`src/rtl/mips_cpu_pkg.sv`:
```
// mips_cpu_pkg
// Shared definitions for the ALU issue slice:
//   - alu_op_e  : ALU operation codes, values match the mips_cpu_ALU encoding
//   - OP_* / FN_* : MIPS32 primary opcodes and R-type funct codes handled here
//   - wb_rec_t  : writeback record {rd, data, zero}
//   - sext16 / zext16 : immediate extension helpers
package mips_cpu_pkg;

    typedef enum logic [4:0] {
        ALU_AND    = 5'd0,
        ALU_OR     = 5'd1,
        ALU_ADD    = 5'd2,
        ALU_SUB    = 5'd3,
        ALU_SLT    = 5'd4,
        ALU_XOR    = 5'd5,
        ALU_SLL    = 5'd6,
        ALU_SRL    = 5'd7,
        ALU_SRA    = 5'd8,
        ALU_SLLV   = 5'd9,
        ALU_SRLV   = 5'd10,
        ALU_SRAV   = 5'd11,
        ALU_LUI    = 5'd12,
        ALU_SLTU   = 5'd13,
        ALU_NOR    = 5'd14,
        ALU_PASS_B = 5'd15
    } alu_op_e;

    // Primary opcodes
    localparam logic [5:0] OP_RTYPE = 6'h00;
    localparam logic [5:0] OP_ADDI  = 6'h08;
    localparam logic [5:0] OP_ADDIU = 6'h09;
    localparam logic [5:0] OP_SLTI  = 6'h0A;
    localparam logic [5:0] OP_SLTIU = 6'h0B;
    localparam logic [5:0] OP_ANDI  = 6'h0C;
    localparam logic [5:0] OP_ORI   = 6'h0D;
    localparam logic [5:0] OP_XORI  = 6'h0E;
    localparam logic [5:0] OP_LUI   = 6'h0F;

    // R-type funct codes
    localparam logic [5:0] FN_SLL  = 6'h00;
    localparam logic [5:0] FN_SRL  = 6'h02;
    localparam logic [5:0] FN_SRA  = 6'h03;
    localparam logic [5:0] FN_SLLV = 6'h04;
    localparam logic [5:0] FN_SRLV = 6'h06;
    localparam logic [5:0] FN_SRAV = 6'h07;
    localparam logic [5:0] FN_ADD  = 6'h20;
    localparam logic [5:0] FN_ADDU = 6'h21;
    localparam logic [5:0] FN_SUB  = 6'h22;
    localparam logic [5:0] FN_SUBU = 6'h23;
    localparam logic [5:0] FN_AND  = 6'h24;
    localparam logic [5:0] FN_OR   = 6'h25;
    localparam logic [5:0] FN_XOR  = 6'h26;
    localparam logic [5:0] FN_SLT  = 6'h2A;
    localparam logic [5:0] FN_SLTU = 6'h2B;

    typedef struct packed {
        logic [4:0]  rd;
        logic [31:0] data;
        logic        zero;
    } wb_rec_t;

    function automatic logic [31:0] sext16(input logic [15:0] imm);
        return {{16{imm[15]}}, imm};
    endfunction

    function automatic logic [31:0] zext16(input logic [15:0] imm);
        return {16'h0000, imm};
    endfunction

endpackage

```
`src/rtl/mips_cpu_alu_decode.sv`:
```
// mips_cpu_alu_decode
// Combinational map from an ALU-class MIPS32 instruction plus its register
// operands to the ALU command.
//   i_instr    : instruction word
//   i_rs_data  : GPR[rs] value
//   i_rt_data  : GPR[rt] value
//   o_op       : ALU operation
//   o_a, o_b   : ALU operands
//   o_sa       : constant shift amount
//   o_dest     : destination GPR index
//   o_legal    : instruction is one of the supported ALU-class forms
module mips_cpu_alu_decode
    import mips_cpu_pkg::*;
(
    input  logic [31:0] i_instr,
    input  logic [31:0] i_rs_data,
    input  logic [31:0] i_rt_data,
    output alu_op_e     o_op,
    output logic [31:0] o_a,
    output logic [31:0] o_b,
    output logic [4:0]  o_sa,
    output logic [4:0]  o_dest,
    output logic        o_legal
);

    logic [5:0]  w_opcode;
    logic [5:0]  w_funct;
    logic [31:0] w_simm;
    logic [31:0] w_zimm;
    // The rs index is resolved by the register file upstream; only its value is used here.
    logic        w_unused_rs_field;

    assign w_opcode          = i_instr[31:26];
    assign w_funct           = i_instr[5:0];
    assign w_simm            = sext16(i_instr[15:0]);
    assign w_zimm            = zext16(i_instr[15:0]);
    assign w_unused_rs_field = ^i_instr[25:21];

    // Opcode/funct decode into ALU command, operands and destination
    always_comb begin
        o_op    = ALU_AND;
        o_a     = 32'd0;
        o_b     = 32'd0;
        o_sa    = 5'd0;
        o_dest  = i_instr[15:11];
        o_legal = 1'b0;
        case (w_opcode)
            OP_RTYPE: begin
                o_a     = i_rs_data;
                o_b     = i_rt_data;
                o_dest  = i_instr[15:11];
                o_legal = 1'b1;
                case (w_funct)
                    FN_ADD, FN_ADDU: o_op = ALU_ADD;
                    FN_SUB, FN_SUBU: o_op = ALU_SUB;
                    FN_AND:          o_op = ALU_AND;
                    FN_OR:           o_op = ALU_OR;
                    FN_XOR:          o_op = ALU_XOR;
                    FN_SLT:          o_op = ALU_SLT;
                    FN_SLTU:         o_op = ALU_SLTU;
                    // Constant shifts take the amount from the instruction; a is unused.
                    FN_SLL: begin o_op = ALU_SLL; o_a = 32'd0; o_sa = i_instr[10:6]; end
                    FN_SRL: begin o_op = ALU_SRL; o_a = 32'd0; o_sa = i_instr[10:6]; end
                    FN_SRA: begin o_op = ALU_SRA; o_a = 32'd0; o_sa = i_instr[10:6]; end
                    // Variable shifts: the ALU takes the amount from a[4:0].
                    FN_SLLV:         o_op = ALU_SLLV;
                    FN_SRLV:         o_op = ALU_SRLV;
                    FN_SRAV:         o_op = ALU_SRAV;
                    default:         o_legal = 1'b0;
                endcase
            end
            OP_ADDI, OP_ADDIU: begin
                o_op = ALU_ADD;  o_a = i_rs_data; o_b = w_simm;
                o_dest = i_instr[20:16]; o_legal = 1'b1;
            end
            OP_SLTI: begin
                o_op = ALU_SLT;  o_a = i_rs_data; o_b = w_simm;
                o_dest = i_instr[20:16]; o_legal = 1'b1;
            end
            OP_SLTIU: begin
                // Sign-extended, then compared unsigned by the ALU.
                o_op = ALU_SLTU; o_a = i_rs_data; o_b = w_simm;
                o_dest = i_instr[20:16]; o_legal = 1'b1;
            end
            OP_ANDI: begin
                o_op = ALU_AND;  o_a = i_rs_data; o_b = w_zimm;
                o_dest = i_instr[20:16]; o_legal = 1'b1;
            end
            OP_ORI: begin
                o_op = ALU_OR;   o_a = i_rs_data; o_b = w_zimm;
                o_dest = i_instr[20:16]; o_legal = 1'b1;
            end
            OP_XORI: begin
                o_op = ALU_XOR;  o_a = i_rs_data; o_b = w_zimm;
                o_dest = i_instr[20:16]; o_legal = 1'b1;
            end
            OP_LUI: begin
                o_op = ALU_LUI;  o_a = 32'd0;     o_b = w_zimm;
                o_dest = i_instr[20:16]; o_legal = 1'b1;
            end
            default: o_legal = 1'b0;
        endcase
    end

endmodule

```
`src/rtl/mips_cpu_alu_issue.sv`:
```
// mips_cpu_alu_issue
// Decode-and-issue stage in front of the combinational mips_cpu_ALU.
// Stage 1 (issue register) drives the ALU; stage 2 (writeback register)
// captures the ALU result for the register file. Full back-pressure,
// one instruction per cycle.
//   i_clk, i_reset              : clock, synchronous active-high reset
//   i_instr_valid/o_instr_ready : instruction handshake
//   i_instr, i_rs_data, i_rt_data : instruction and operand values
//   o_alu_op/a/b/sa             : registered ALU command
//   i_alu_result, i_alu_zero    : ALU response (combinational from o_alu_*)
//   o_wb_valid/i_wb_ready       : writeback handshake
//   o_wb_reg/data/zero          : writeback record
//   o_illegal                   : one-cycle pulse after accepting a non-ALU instruction
module mips_cpu_alu_issue
    import mips_cpu_pkg::*;
(
    input  logic        i_clk,
    input  logic        i_reset,
    input  logic        i_instr_valid,
    output logic        o_instr_ready,
    input  logic [31:0] i_instr,
    input  logic [31:0] i_rs_data,
    input  logic [31:0] i_rt_data,
    output logic [4:0]  o_alu_op,
    output logic [31:0] o_alu_a,
    output logic [31:0] o_alu_b,
    output logic [4:0]  o_alu_sa,
    input  logic [31:0] i_alu_result,
    input  logic        i_alu_zero,
    output logic        o_wb_valid,
    input  logic        i_wb_ready,
    output logic [4:0]  o_wb_reg,
    output logic [31:0] o_wb_data,
    output logic        o_wb_zero,
    output logic        o_illegal
);

    alu_op_e     w_dec_op;
    logic [31:0] w_dec_a;
    logic [31:0] w_dec_b;
    logic [4:0]  w_dec_sa;
    logic [4:0]  w_dec_dest;
    logic        w_dec_legal;
    logic        w_s1_adv;
    logic        w_accept;

    logic        r_s1_valid;
    alu_op_e     r_alu_op;
    logic [31:0] r_alu_a;
    logic [31:0] r_alu_b;
    logic [4:0]  r_alu_sa;
    logic [4:0]  r_s1_dest;
    logic        r_wb_valid;
    wb_rec_t     r_wb;
    logic        r_illegal;

    mips_cpu_alu_decode u_decode (
        .i_instr   (i_instr),
        .i_rs_data (i_rs_data),
        .i_rt_data (i_rt_data),
        .o_op      (w_dec_op),
        .o_a       (w_dec_a),
        .o_b       (w_dec_b),
        .o_sa      (w_dec_sa),
        .o_dest    (w_dec_dest),
        .o_legal   (w_dec_legal)
    );

    // s1 may move forward whenever the wb slot is free or being drained this cycle.
    assign w_s1_adv      = !r_wb_valid || i_wb_ready;
    assign o_instr_ready = !i_reset && (!r_s1_valid || w_s1_adv);
    assign w_accept      = i_instr_valid && o_instr_ready;

    // Issue register: loads legal accepted instructions, empties when it drains
    always_ff @(posedge i_clk) begin
        if (i_reset) begin
            r_s1_valid <= 1'b0;
            r_alu_op   <= ALU_AND;
            r_alu_a    <= 32'd0;
            r_alu_b    <= 32'd0;
            r_alu_sa   <= 5'd0;
            r_s1_dest  <= 5'd0;
        end else if (w_accept && w_dec_legal) begin
            r_s1_valid <= 1'b1;
            r_alu_op   <= w_dec_op;
            r_alu_a    <= w_dec_a;
            r_alu_b    <= w_dec_b;
            r_alu_sa   <= w_dec_sa;
            r_s1_dest  <= w_dec_dest;
        end else if (w_s1_adv) begin
            // Drained (or an illegal was consumed): ALU command holds, entry is gone.
            r_s1_valid <= 1'b0;
        end else begin
            r_s1_valid <= r_s1_valid;
        end
    end

    // Writeback register: captures the ALU response as s1 advances
    always_ff @(posedge i_clk) begin
        if (i_reset) begin
            r_wb_valid <= 1'b0;
            r_wb       <= '{rd: 5'd0, data: 32'd0, zero: 1'b0};
        end else if (r_s1_valid && w_s1_adv) begin
            r_wb_valid <= 1'b1;
            r_wb       <= '{rd: r_s1_dest, data: i_alu_result, zero: i_alu_zero};
        end else if (i_wb_ready) begin
            r_wb_valid <= 1'b0;
        end else begin
            r_wb_valid <= r_wb_valid;
        end
    end

    // Illegal-instruction pulse, one cycle after the accept
    always_ff @(posedge i_clk) begin
        if (i_reset) begin
            r_illegal <= 1'b0;
        end else begin
            r_illegal <= w_accept && !w_dec_legal;
        end
    end

    assign o_alu_op   = r_alu_op;
    assign o_alu_a    = r_alu_a;
    assign o_alu_b    = r_alu_b;
    assign o_alu_sa   = r_alu_sa;
    assign o_wb_valid = r_wb_valid;
    assign o_wb_reg   = r_wb.rd;
    assign o_wb_data  = r_wb.data;
    assign o_wb_zero  = r_wb.zero;
    assign o_illegal  = r_illegal;

endmodule

```
`config.mk`:
```
export PLATFORM = ihp-sg13g2
export DESIGN_NAME = mips_cpu_alu_issue
export DESIGN_NICKNAME = d
export VERILOG_FILES = /design/src/rtl/mips_cpu_pkg.sv /design/src/rtl/mips_cpu_alu_decode.sv /design/src/rtl/mips_cpu_alu_issue.sv
export SDC_FILE = /design/constraint.sdc
export NUM_CORES = 1
export LEC_CHECK = 0
export CAP_MARGIN = 0
export CORE_MARGIN = 20
export CORE_UTILIZATION = 55
export CTS_BUF_LIST = sg13g2_buf_16
export DETAILED_ROUTE_END_ITERATION = 6
export DONT_BUFFER_PORTS = 1
export PLACE_DENSITY = 0.76
export SLEW_MARGIN = 20
export SYNTH_ARGS = -nofsm -noshare
export SYNTH_HDL_FRONTEND = slang
export SYNTH_SLANG_ARGS = --single-unit
```
`constraint.sdc`:
```
create_clock -name i_clk -period 1.7 [get_ports i_clk]
set_input_delay 0.085 -clock i_clk [delete_from_list [all_inputs] [get_ports i_clk]]
set_output_delay 0.085 -clock i_clk [all_outputs]
set_load 0.005 [all_outputs]
```
`ihp-sg13g2_excerpts/config.mk`:
```
# Some lines of ihp-sg13g2/config.mk
# A value set with ?= is a default, which the design's own settings replace.
export DONT_USE_CELLS += \
sg13g2_lgcp_1 \
sg13g2_sighold \
sg13g2_slgcp_1 \
sg13g2_dfrbp_2
export IO_PLACER_V ?= Metal2
export IO_PLACER_H ?= Metal3
export MIN_ROUTING_LAYER    ?= Metal2
export MAX_ROUTING_LAYER    ?= Metal5
```
`ihp-sg13g2_excerpts/tech.lef`:
```
# Some lines of ihp-sg13g2/lef/sg13g2_tech.lef
LAYER Metal1
  TYPE ROUTING ;
  DIRECTION HORIZONTAL ;
  PITCH 0.42 ;
  WIDTH 0.16 ;
END Metal1
LAYER Metal2
  TYPE ROUTING ;
  DIRECTION VERTICAL ;
  PITCH 0.48 ;
  WIDTH 0.20 ;
END Metal2
LAYER Metal3
  TYPE ROUTING ;
  DIRECTION HORIZONTAL ;
  PITCH 0.42 ;
  WIDTH 0.20 ;
END Metal3
LAYER Metal4
  TYPE ROUTING ;
  DIRECTION VERTICAL ;
  PITCH 0.48 ;
  WIDTH 0.20 ;
END Metal4
LAYER Metal5
  TYPE ROUTING ;
  DIRECTION HORIZONTAL ;
  PITCH 0.42 ;
  WIDTH 0.20 ;
END Metal5
# Some lines of ihp-sg13g2/lef/sg13g2_stdcell.lef
SITE CoreSite
  CLASS CORE ;
  SIZE 0.48 BY 3.78 ;
END CoreSite
```
`ihp-sg13g2_excerpts/setRC.tcl`:
```
# Some lines of ihp-sg13g2/setRC.tcl
# kohm/um and pF/um, for estimates until the routed wires are extracted.
set_layer_rc -layer Metal2 -resistance 2.53519E-03 -capacitance 1.69121E-04
set_layer_rc -layer Metal3 -resistance 1.54329E-03 -capacitance 1.82832E-04
set_layer_rc -layer Metal4 -resistance 6.31424E-04 -capacitance 1.66454E-04
set_layer_rc -layer Metal5 -resistance 6.84051E-04 -capacitance 8.57431E-05
set_wire_rc -signal -resistance 2.07259E-03 -capacitance 1.73072E-04
set_wire_rc -clock -resistance 2.48603E-03 -capacitance 1.44812E-04
```
`ihp-sg13g2_excerpts/cells.lib`:
```
/* An excerpt, not the whole library; the values are those that the flow read. Cells: for some kinds
   of gate, the type with the most instances after synthesis of the first run. It also covers part
   of the worst setup path after layout of the first run. Delay tables are given for some arcs of
   that path. Further tables are examples, with their first few index points only. Everything else
   is left out. */
/* ihp-sg13g2/lib/sg13g2_stdcell_typ_1p20V_25C.lib */
library (sg13g2_stdcell_typ_1p20V_25C) {
  delay_model : table_lookup;
  capacitive_load_unit (1,pf);
  leakage_power_unit : "1pW";
  time_unit : "1ns";
  voltage_unit : "1V";
  nom_temperature : 25;
  nom_voltage : 1.2;
  operating_conditions (sg13g2_stdcell_typ_1p20V_25C) {
    process : 1;
    temperature : 25;
    voltage : 1.2;
  }
  lu_table_template (TIMING_DELAY_7x7ds1) {
    variable_1 : input_net_transition;
    variable_2 : total_output_net_capacitance;
  }
  power_lut_template (passive_POWER_7x1ds1) {
    variable_1 : input_transition_time;
  }
  cell (sg13g2_a21oi_1) {
    area : 9.072;
    cell_leakage_power : 114.477;
    pin (Y) {
      direction : "output";
      function : "!((A1*A2)+B1)";
    }
    pin (A1) {
      direction : "input";
      capacitance : 0.00301392;
    }
    pin (A2) {
      direction : "input";
      capacitance : 0.00304949;
    }
    pin (B1) {
      direction : "input";
      capacitance : 0.00287829;
    }
  }
  cell (sg13g2_dfrbpq_1) {
    area : 48.9888;
    cell_leakage_power : 510.516;
    pin (Q) {
      direction : "output";
      function : "IQ";
    }
    pin (CLK) {
      direction : "input";
      capacitance : 0.00276968;
      internal_power () {
        rise_power (passive_POWER_7x1ds1) {
          index_1 ("0.0186, 0.0966");
          values ( \
            "0.0110468, 0.0106605" \
          );
        }
      }
    }
    pin (D) {
      direction : "input";
      capacitance : 0.00141962;
    }
    pin (RESET_B) {
      direction : "input";
      capacitance : 0.00508666;
    }
    ff (IQ,IQN) {
      clear : "RESET_B'";
      clocked_on : "CLK";
      next_state : "D";
    }
  }
  cell (sg13g2_dlygate4sd3_1) {
    area : 16.3296;
    pin (X) {
      direction : "output";
      function : "A";
      timing () {
        related_pin : "A";
        timing_sense : positive_unate;
        timing_type : combinational;
        cell_rise (TIMING_DELAY_7x7ds1) {
          index_1 ("0.0186, 0.0966, 0.174, 0.3294, 0.6408, 1.263, 2.5074");
          index_2 ("0.001, 0.0234, 0.039, 0.0648, 0.108, 0.18, 0.3");
          values ( \
            "0.345051, 0.422955, 0.467798, 0.540285, 0.660611, 0.859992, 1.19218", \
            "0.385669, 0.463611, 0.508373, 0.581009, 0.70106, 0.900757, 1.23277", \
            "0.415674, 0.493533, 0.53849, 0.610883, 0.731079, 0.930462, 1.26296", \
            "0.461351, 0.539393, 0.584227, 0.656789, 0.776793, 0.976513, 1.30874", \
            "0.528205, 0.60632, 0.651133, 0.723748, 0.843957, 1.04332, 1.37549", \
            "0.623385, 0.701443, 0.746487, 0.818748, 0.938895, 1.13876, 1.4709", \
            "0.743936, 0.822147, 0.867085, 0.939523, 1.05976, 1.25922, 1.59155" \
          );
        }
      }
    }
    pin (A) {
      direction : "input";
      capacitance : 0.00150175;
    }
  }
  cell (sg13g2_inv_1) {
    area : 5.4432;
    cell_leakage_power : 63.0032;
    pin (Y) {
      direction : "output";
      function : "!(A)";
    }
    pin (A) {
      direction : "input";
      capacitance : 0.00286745;
    }
  }
  cell (sg13g2_nand2_1) {
    area : 7.2576;
    cell_leakage_power : 81.2456;
    pin (Y) {
      direction : "output";
      function : "!(A*B)";
    }
    pin (A) {
      direction : "input";
      capacitance : 0.00288593;
    }
    pin (B) {
      direction : "input";
      capacitance : 0.00297812;
    }
  }
  cell (sg13g2_nand2b_1) {
    area : 9.072;
    pin (Y) {
      direction : "output";
      function : "!(!A_N*B)";
      timing () {
        related_pin : "B";
        timing_sense : negative_unate;
        timing_type : combinational;
        cell_rise (TIMING_DELAY_7x7ds1) {
          index_1 ("0.0186, 0.0966, 0.174, 0.3294, 0.6408, 1.263, 2.5074");
          index_2 ("0.001, 0.0234, 0.039, 0.0648, 0.108, 0.18, 0.3");
          values ( \
            "0.0261567, 0.0904872, 0.133911, 0.205497, 0.325273, 0.524883, 0.85685", \
            "0.0523392, 0.133828, 0.178331, 0.250164, 0.369948, 0.569893, 0.901993", \
            "0.0661732, 0.168479, 0.217948, 0.292339, 0.412477, 0.611799, 0.94405", \
            "0.0846568, 0.222798, 0.284512, 0.370442, 0.498059, 0.700032, 1.03219", \
            "0.107456, 0.302077, 0.38495, 0.496777, 0.649932, 0.870633, 1.21111", \
            "0.133244, 0.404969, 0.52356, 0.674861, 0.878904, 1.1514, 1.53669", \
            "0.157814, 0.532113, 0.700797, 0.920418, 1.20266, 1.57268, 2.06406" \
          );
        }
      }
    }
    pin (A_N) {
      direction : "input";
      capacitance : 0.00224218;
    }
    pin (B) {
      direction : "input";
      capacitance : 0.00302537;
    }
  }
  cell (sg13g2_nor3_1) {
    area : 9.072;
    cell_leakage_power : 95.0841;
    pin (Y) {
      direction : "output";
      function : "!(A+B+C)";
    }
    pin (A) {
      direction : "input";
      capacitance : 0.00301098;
    }
    pin (B) {
      direction : "input";
      capacitance : 0.00302226;
    }
    pin (C) {
      direction : "input";
      capacitance : 0.00289876;
    }
  }
}
```
Cells and area after synthesis of the first run, for the excerpt's cell types
{ "synth_cells_by_type": {"columns": ["cell", "count", "total_area_um2"], "rows": [
  ["dfrbpq_1", 119, 5829.7],
  ["nand2_1", 87, 631.4],
  ["nor3_1", 70, 635.0],
  ["a21oi_1", 60, 544.3],
  ["inv_1", 52, 283.0],
  ["nand2b_1", 6, 54.4],
  ["types not in the excerpt (26)", 276, 3152.7],
  ["total", 670, 11130.6]
]} }

Cell delays on the worst setup path of the routed design of the first run
Extracted parasitics: loads include the wires, and delays are computed at the effective capacitance, not at the whole load.
{ "layout_launch": {"kind": "reg2reg", "launch_clk_at_ns": 0.2753} }
{ "layout_arcs": {"columns": ["cell", "pins", "edge_in_out", "input_wire_delay_ns", "in_slew_ns", "load_pF", "arc_delay_ns"], "rows": [
  ["dfrbpq_1", "CLK to Q", "rise to fall", 0.0000, 0.0194, 0.0248, 0.2122],
  ["nand2b_1", "B to Y", "fall to rise", 0.0004, 0.0818, 0.0136, 0.0915],
  ["and2_1", "B to X", "rise to rise", 0.0001, 0.0767, 0.0278, 0.1757],
  ["buf_1", "A to X", "rise to rise", 0.0003, 0.1208, 0.0485, 0.2256],
  ["buf_2", "A to X", "rise to rise", 0.0005, 0.2022, 0.0393, 0.1850],
  ["nand2_1", "B to Y", "rise to fall", 0.0004, 0.0921, 0.0157, 0.1268],
  ["a21oi_1", "A1 to Y", "fall to rise", 0.0003, 0.1036, 0.0051, 0.0996],
  ["dlygate4sd3_1", "A to X", "rise to rise", 0.0001, 0.0731, 0.0072, 0.3950]
]} }
{ "layout_path_end": {"t_arrival_ns": 1.7888, "required_time_ns": 1.8598, "setup_slack_ns": 0.0710} }

==> results of run 1 <==
cells by family after synthesis:
logic type | synth area share
flip-flops | 0.524
buffers and inverters | 0.0882
multiplexers | 0.0717
AO/OA/AOI/OAI | 0.113
AND/OR/NAND/NOR | 0.201
other | 0.00130
XOR/XNOR | 0.00130
metal layers:
metal | global-route usage | wire [um]
Metal5 | 0.000421 | 179
Metal2 | 0.360 | 17700
Metal3 | 0.195 | 14300
Metal4 | 0.0119 | 2730
through the flow:
step                      std cells  utilization  worst slack [ps]
final                           982        0.846              70.9
after global routing            982        0.846              1.27
after CTS                       972        0.842               139
after detailed placement        779        0.611               168
after global placement          779        0.611               187
after floorplan                 788            -               584
final cells by class:
class / count / area [um2]
Sequential cell: 119 / 5830
Multi-Input combinational cell: 431 / 4310
Fill cell: 567 / 2970
Timing Repair Buffer: 202 / 2800
Clock buffer: 49 / 2220
Tie cell: 120 / 871
Inverter: 52 / 283
Clock inverter: 9 / 49.0
report_power, final:
part	internal (mW)	total [mW]	switching [mW]
logic	0.197	0.369	0.173
registers	3.83	3.84	0.0127
clock network	4.18	5.57	1.39
cell usage after synthesis, types with 2 or more instances:
cell type / number
dfrbpq_1: 119
nand2_1: 87
nor3_1: 70
a21oi_1: 60
inv_1: 52
mux2_1: 44
nor2b_1: 42
o21ai_1: 41
buf_1: 37
nand4_1: 24
a22oi_1: 19
buf_2: 18
nor2_1: 8
and2_1: 6
nand2b_1: 6
a221oi_1: 5
buf_8: 5
a21o_1: 4
buf_4: 4
nand3_1: 3
nor4_1: 3
buf_16: 2
nand3b_1: 2
timing repair:
action / CTS / global route
hold endpoints to repair: 105 / 0
hold buffers: 135 / 0
gates resized for setup: 0 / 2
setup endpoints to repair: 0 / 3
cells in the final DEF, fill, tap and decap left out, types with 4 or more instances in the layout:
cell             n
buf_8            5
nor3_1          70
nand4_1         24
a21o_1           4
dfrbpq_1       119
tiehi          119
a22oi_1         19
a21oi_1         60
buf_1           54
nor2b_1         42
inv_1           61
and2_1           6
mux2_1          44
dlygate4sd3_1  135
buf_2            5
o21ai_1         41
a221oi_1         5
buf_16          49
nand2_1         87
nand2b_1         6
nor2_1           8
final timing paths:
kind                                                start                          to  slack, ps
worst min register to register  r_s1_dest[0]$_SDFFE_PP0P_    o_wb_reg[0]$_SDFFE_PP0P_        290
worst max-delay path              o_wb_valid$_SDFFE_PP0P_  o_wb_data[24]$_SDFFE_PP0P_         70
worst max register to register    o_wb_valid$_SDFFE_PP0P_  o_wb_data[24]$_SDFFE_PP0P_         70
worst min-delay path                              i_reset    o_alu_a[24]$_SDFFE_PP0P_         -6
==> metrics.cfg, run 1 <==
[detailed_routing]
wl_um=34900
num_vias=6290
wire_per_inst_um=35.5
drt_pre_antenna_iters=5
antenna_left=0
remaining_drc_errors=0
viasPerCell=6.41
drtIter0Drc=627

[floorplanning]
fp.dieArea_mm2=0.0332
die_w_um=182
io_pins=248
rows=36
dieHeight_um=182
core-area_mm2=0.0193
start_util=0.576
nWellTaps=0

[finish]
area_delta_synth_final_pct=47.0
drive_gt1_frac=0.0672
fin_area_mm2=0.0164
finalNetCount=1108
diodes=0

[cts]
cts_tree=done
postCtsSetupBuffers=0
clockBufferDepth=3
clock_latency_ps=280
numCtsBuffers=49
h-tree-depth=5
root_buffer=buf_16
clk_pin_slew_ps=20
cts_sinks=119

[run_status]
violations=hold timing, fanout limit
status=finished with violations

[yosys]
yosysWarnings=1
yosys.area.top_type=dfrbpq_1
synth-seq-area-share=0.524
synth_seq_cells=119
syn_avg_cell_area_um2=16.6
yosysUniqueCellTypes=32
netlist_instances=670
syn-cell-area_mm2=0.0111
yosys.area.top_type_share=0.524
synth_area_leaders=dfrbpq_1 (52%), mux2_1 (7.2%), nor3_1 (5.7%)
ys.flop_type=dfrbpq_1

[sta]
drv_slew=0
hold_viol=2
finalHoldWorstSlack_ps=-6.49
fin_setup_tns_ps=0
fin_skew_ps=6.69
drv_fanout=1
post-route-min-period_ps=1630
worstMarginPinSlew_ps=349
max_freq_mhz=614
fin_crit_sh=0.958
setup_viol=0
relSlewSlack=0.861
rsz0062_at_grt=false

[global_route]
gr-usage-all-layers=0.136
globalRouteOverflowTotal=0
grt_first_pass_wirelength_um=50200
grt_pass1_vias=6118
antenna_found_initial=0
grt_max_degree=57

[placement]
finalWeightedCongestion=0.609
dp.final_hpwl_um=20600
placedInstanceArea_mm2=0.0118
port_buffers=0

[setup_path]
path_cells=nand2b_1 > and2_1 > buf_1 > buf_2 > nand2_1 > a21oi_1 > dlygate4sd3_1
crit_fanout=8
r2r_cells=7
worstPathRequired_ps=1860
start_kind=register
crit_slowest_cell=dlygate4sd3_1
crit_buf_inv=3
cp_slowest_stage_delay_ps=400
worstSetupPathDepth=7
path_class=reg2reg
worstPathArrival_ps=1790
endpoint_kind=register
critPathTopFamily=buffers and inverters

[pwr]
power_density_mw_per_mm2=598
ir_worst_vdd_mv=11.1
p_leak_nw=369
p_total_mw=9.78

[min_path]
hold_path.class=in2reg
hold_depth=2

[flow_run]
maxCapViolations=0

Power figures use the tool's default switching activity.
==> run 2, diff against run 1 <==
--- a/config.mk
+++ b/config.mk
@@ -17,2 +17,3 @@
 export SYNTH_HDL_FRONTEND = slang
+export SYNTH_HIERARCHICAL = 1
 export SYNTH_SLANG_ARGS = --single-unit
==> constraint.sdc (replaced) <==
create_clock -name i_clk -period 1.7 [get_ports i_clk]
set_input_delay 0 -clock i_clk [delete_from_list [all_inputs] [get_ports i_clk]]
set_output_delay 0 -clock i_clk [all_outputs]
set_load 0.005 [all_outputs]
==> run 2 against run 1 <==
Critical path type is now in2reg; clock skew about the same; clock power is essentially flat; critical path depth increased by 2; die area is 0.84% higher; the run still ends with hold timing, fanout limit unresolved; combinational power fell by 9.2%; synthesized cell count fell by 9.6%; sequential power barely moved.
==> metrics.cfg, run 2 <==
[run_status]
status=finished with violations
violations=hold timing, fanout limit

[yosys]
syn-cell-area_mm2=0.0113  ; +1.1%
yosys.area.top_type_share=0.523  ; -0.00122
synth_comb_area_leader=simple AND/OR/NAND/NOR gates
yosysUniqueCellTypes=31  ; -3.1%
synth_seq_cells=120  ; +0.84%
yosysWarnings=4  ; +3
syn_avg_cell_area_um2=18.6  ; +12%
netlist_instances=606  ; -9.6%
synth.area.mux_share=0.134  ; +0.0621
ys_top_cells_by_count=dfrbpq_1 (120), nor2b_1 (84), mux2_1 (83)
yosys.cell_count.top_type=dfrbpq_1
synth_area_leaders=dfrbpq_1 (52%), mux2_1 (13%), nor2b_1 (6.8%)
yosys.area_share.simple=0.160  ; -0.0400
yosys.area.top_type=dfrbpq_1
synth_compound_area_frac=0.112  ; -0.00120
synth_xor_area_frac=0.00258  ; +0.00128
ys.flop_type=dfrbpq_1
synth-seq-area-share=0.523  ; -0.00122

[cts]
root_buffer=buf_16
numCtsBuffers=49  ; unchanged
cts_tree=done
clk_pin_slew_ps=20  ; about the same
h-tree-depth=5  ; unchanged
clockBufferDepth=3  ; unchanged
clock_latency_ps=280  ; about the same
postCtsSetupBuffers=0  ; unchanged
cts_sinks=120  ; +0.84%

[sta]
post-route-min-period_ps=1700  ; +68.6 ps
worstMarginPinSlew_ps=420  ; +71.0 ps
hold_viol=25  ; +23
drv_fanout=1  ; unchanged
fin_skew_ps=6.50  ; -0.189 ps
fin_crit_sh=0.999  ; +0.0403
finalHoldWorstSlack_ps=-80.0  ; -73.5 ps
fin_setup_tns_ps=0  ; unchanged
relSlewSlack=0.832  ; -0.0283
setup_viol=0  ; unchanged
max_freq_mhz=589  ; -4.0%
drv_slew=0  ; unchanged

[detailed_routing]
drtIter0Drc=551  ; -12%
antenna_left=0  ; unchanged
num_vias=6200  ; -1.4%
drt_pre_antenna_iters=4  ; -1
wire_per_inst_um=35.7  ; +0.49%
wl_um=34900  ; about the same
viasPerCell=6.35  ; -0.93%
remaining_drc_errors=0  ; unchanged

[pwr]
p_leak_nw=373  ; +1.3%
power_density_mw_per_mm2=565  ; -5.5%
p_total_mw=9.80  ; +0.16%
ir_worst_vdd_mv=5.22  ; -53%

[finish]
diodes=0  ; unchanged
drive_gt1_frac=0.0655  ; -0.00170
final_cell_mix=dlygate4sd3_1 (194), dfrbpq_1 (120), tiehi (120)
layout_commonest_cell=dlygate4sd3_1
area_delta_synth_final_pct=54.1
fin_area_mm2=0.0173  ; +6.0%
nFillCells=525  ; -7.4%
finalNetCount=1104  ; -0.36%
fin_util=0.870  ; +0.0234
area.sequential_mm2=0.00588  ; +0.84%
multi_input_area_mm2=0.00460  ; +7.0%

[floorplanning]
die_w_um=183  ; +0.42%
nWellTaps=0  ; unchanged
dieHeight_um=183  ; +0.42%
io_pins=248  ; unchanged
start_util=0.564  ; -0.0114
core-area_mm2=0.0199  ; +3.1%
fp.dieArea_mm2=0.0335  ; +0.84%
rows=37  ; +2.8%

[placement]
port_buffers=0  ; unchanged
placedInstanceArea_mm2=0.0119  ; +0.65%
finalWeightedCongestion=0.614  ; +0.80%
dp.final_hpwl_um=19100  ; -7.3%

[setup_path]
start_kind=input port
crit_fanout=8  ; unchanged
endpoint_kind=register
cp_slowest_stage_delay_ps=440  ; +40 ps
crit_slowest_cell=dlygate4sd3_1
worstPathArrival_ps=1860  ; +70 ps
path_cells=nor2_2 > and2_1 > buf_1 > buf_1 > a22oi_1 > dlygate4sd3_1 > inv_1 > mux2_1 > dlygate4sd3_1
worstPathRequired_ps=1860  ; about the same
path_class=in2reg

[global_route]
grt_first_pass_wirelength_um=47200  ; -5.9%
gr-usage-all-layers=0.129  ; -0.00764
antenna_found_initial=0  ; unchanged
grt_max_degree=121  ; +110%
globalRouteOverflowTotal=0  ; unchanged
grt_pass1_vias=5745  ; -6.1%

[flow_run]
maxCapViolations=0  ; unchanged

[min_path]
hold_path.class=in2reg

==> run 2: cell types whose count changed in the layout (fill, tap and decap cells not counted), moves of 33 or more <==
cell,delta
nor2b_1,+41
nand3_1,+39
dlygate4sd3_1,+59
nand2_1,-81
mux2_1,+39
and2_1,+38
inv_1,-33
nor3_1,-69
==> run 2: power by group <==
part	internal (mW)	switching, mW
clock network	4.18	1.42
registers	3.85	0.00944
logic	0.197	0.138
==> run 2: path summary, 6_finish.rpt <==
| check | from | end | slack [ps] | depth (start not counted) |
|---|---|---|---|---|
| worst max register to register | o_wb_valid$_SDFFE_PP0P_ | o_alu_b[0]$_SDFFE_PP0P_ | 50 | 6 |
| worst max-delay path | i_instr[30] | o_alu_b[0]$_SDFFE_PP0P_ | 2 | 9 |
| worst min register to register | r_s1_dest[2]$_SDFFE_PP0P_ | r_s1_dest[2]$_SDFFE_PP0P_ | 390 | 2 |
| worst min-delay path | i_reset | o_alu_b[9]$_SDFFE_PP0P_ | -80 | 2 |
==> run 2: routing by layer <==
metal / part of all wire / GRT usage / wire length [um]
Metal4: 0.083 / 0.00941 / 2880
Metal3: 0.39 / 0.180 / 13600
Metal2: 0.52 / 0.347 / 18300
Metal5: 0.0017 / 0 / 59
==> run 2: cell families (layout without fill, tap and decap cells) <==
kind of cell / count (synthesis) / after routing
AND/OR/NAND/NOR: 195 / 195
buffers and inverters: 76 / 328
other: 2 / 121
multiplexers: 83 / 83
flip-flops: 120 / 120
AO/OA/AOI/OAI: 128 / 128
XOR/XNOR: 2 / 2
==> run 2: final cells by class <==
cell class                      count  area share
Sequential cell                   120       0.339
Multi-Input combinational cell    408       0.266
Timing Repair Buffer              251       0.208
Clock buffer                       49       0.128
Tie cell                          121      0.0506
Inverter                           20     0.00628
Clock inverter                      8     0.00251
==> run 2: worst max-delay path: cells and delay by family <==
family / cells / cell delay, ps
AO/OA/AOI/OAI: 1 / 140
multiplexers: 1 / 130
AND/OR/NAND/NOR: 2 / 320
buffers and inverters: 5 / 1260
==> run 2: through the flow <==
| stage | setup slack [ps] | cells |
|---|---|---|
| after floorplan | 568 | 725 |
| after global placement | 348 | 726 |
| after detailed placement | 297 | 726 |
| after CTS | 7.74 | 942 |
| after global routing | -40.5 | 977 |
| final | 2.40 | 977 |
==> run 2: timing repair <==
action,in CTS,in global routing
hold endpoints to repair,120,26
hold buffers,159,35
endpoints found under the setup margin,0,37
gates resized for setup,0,8
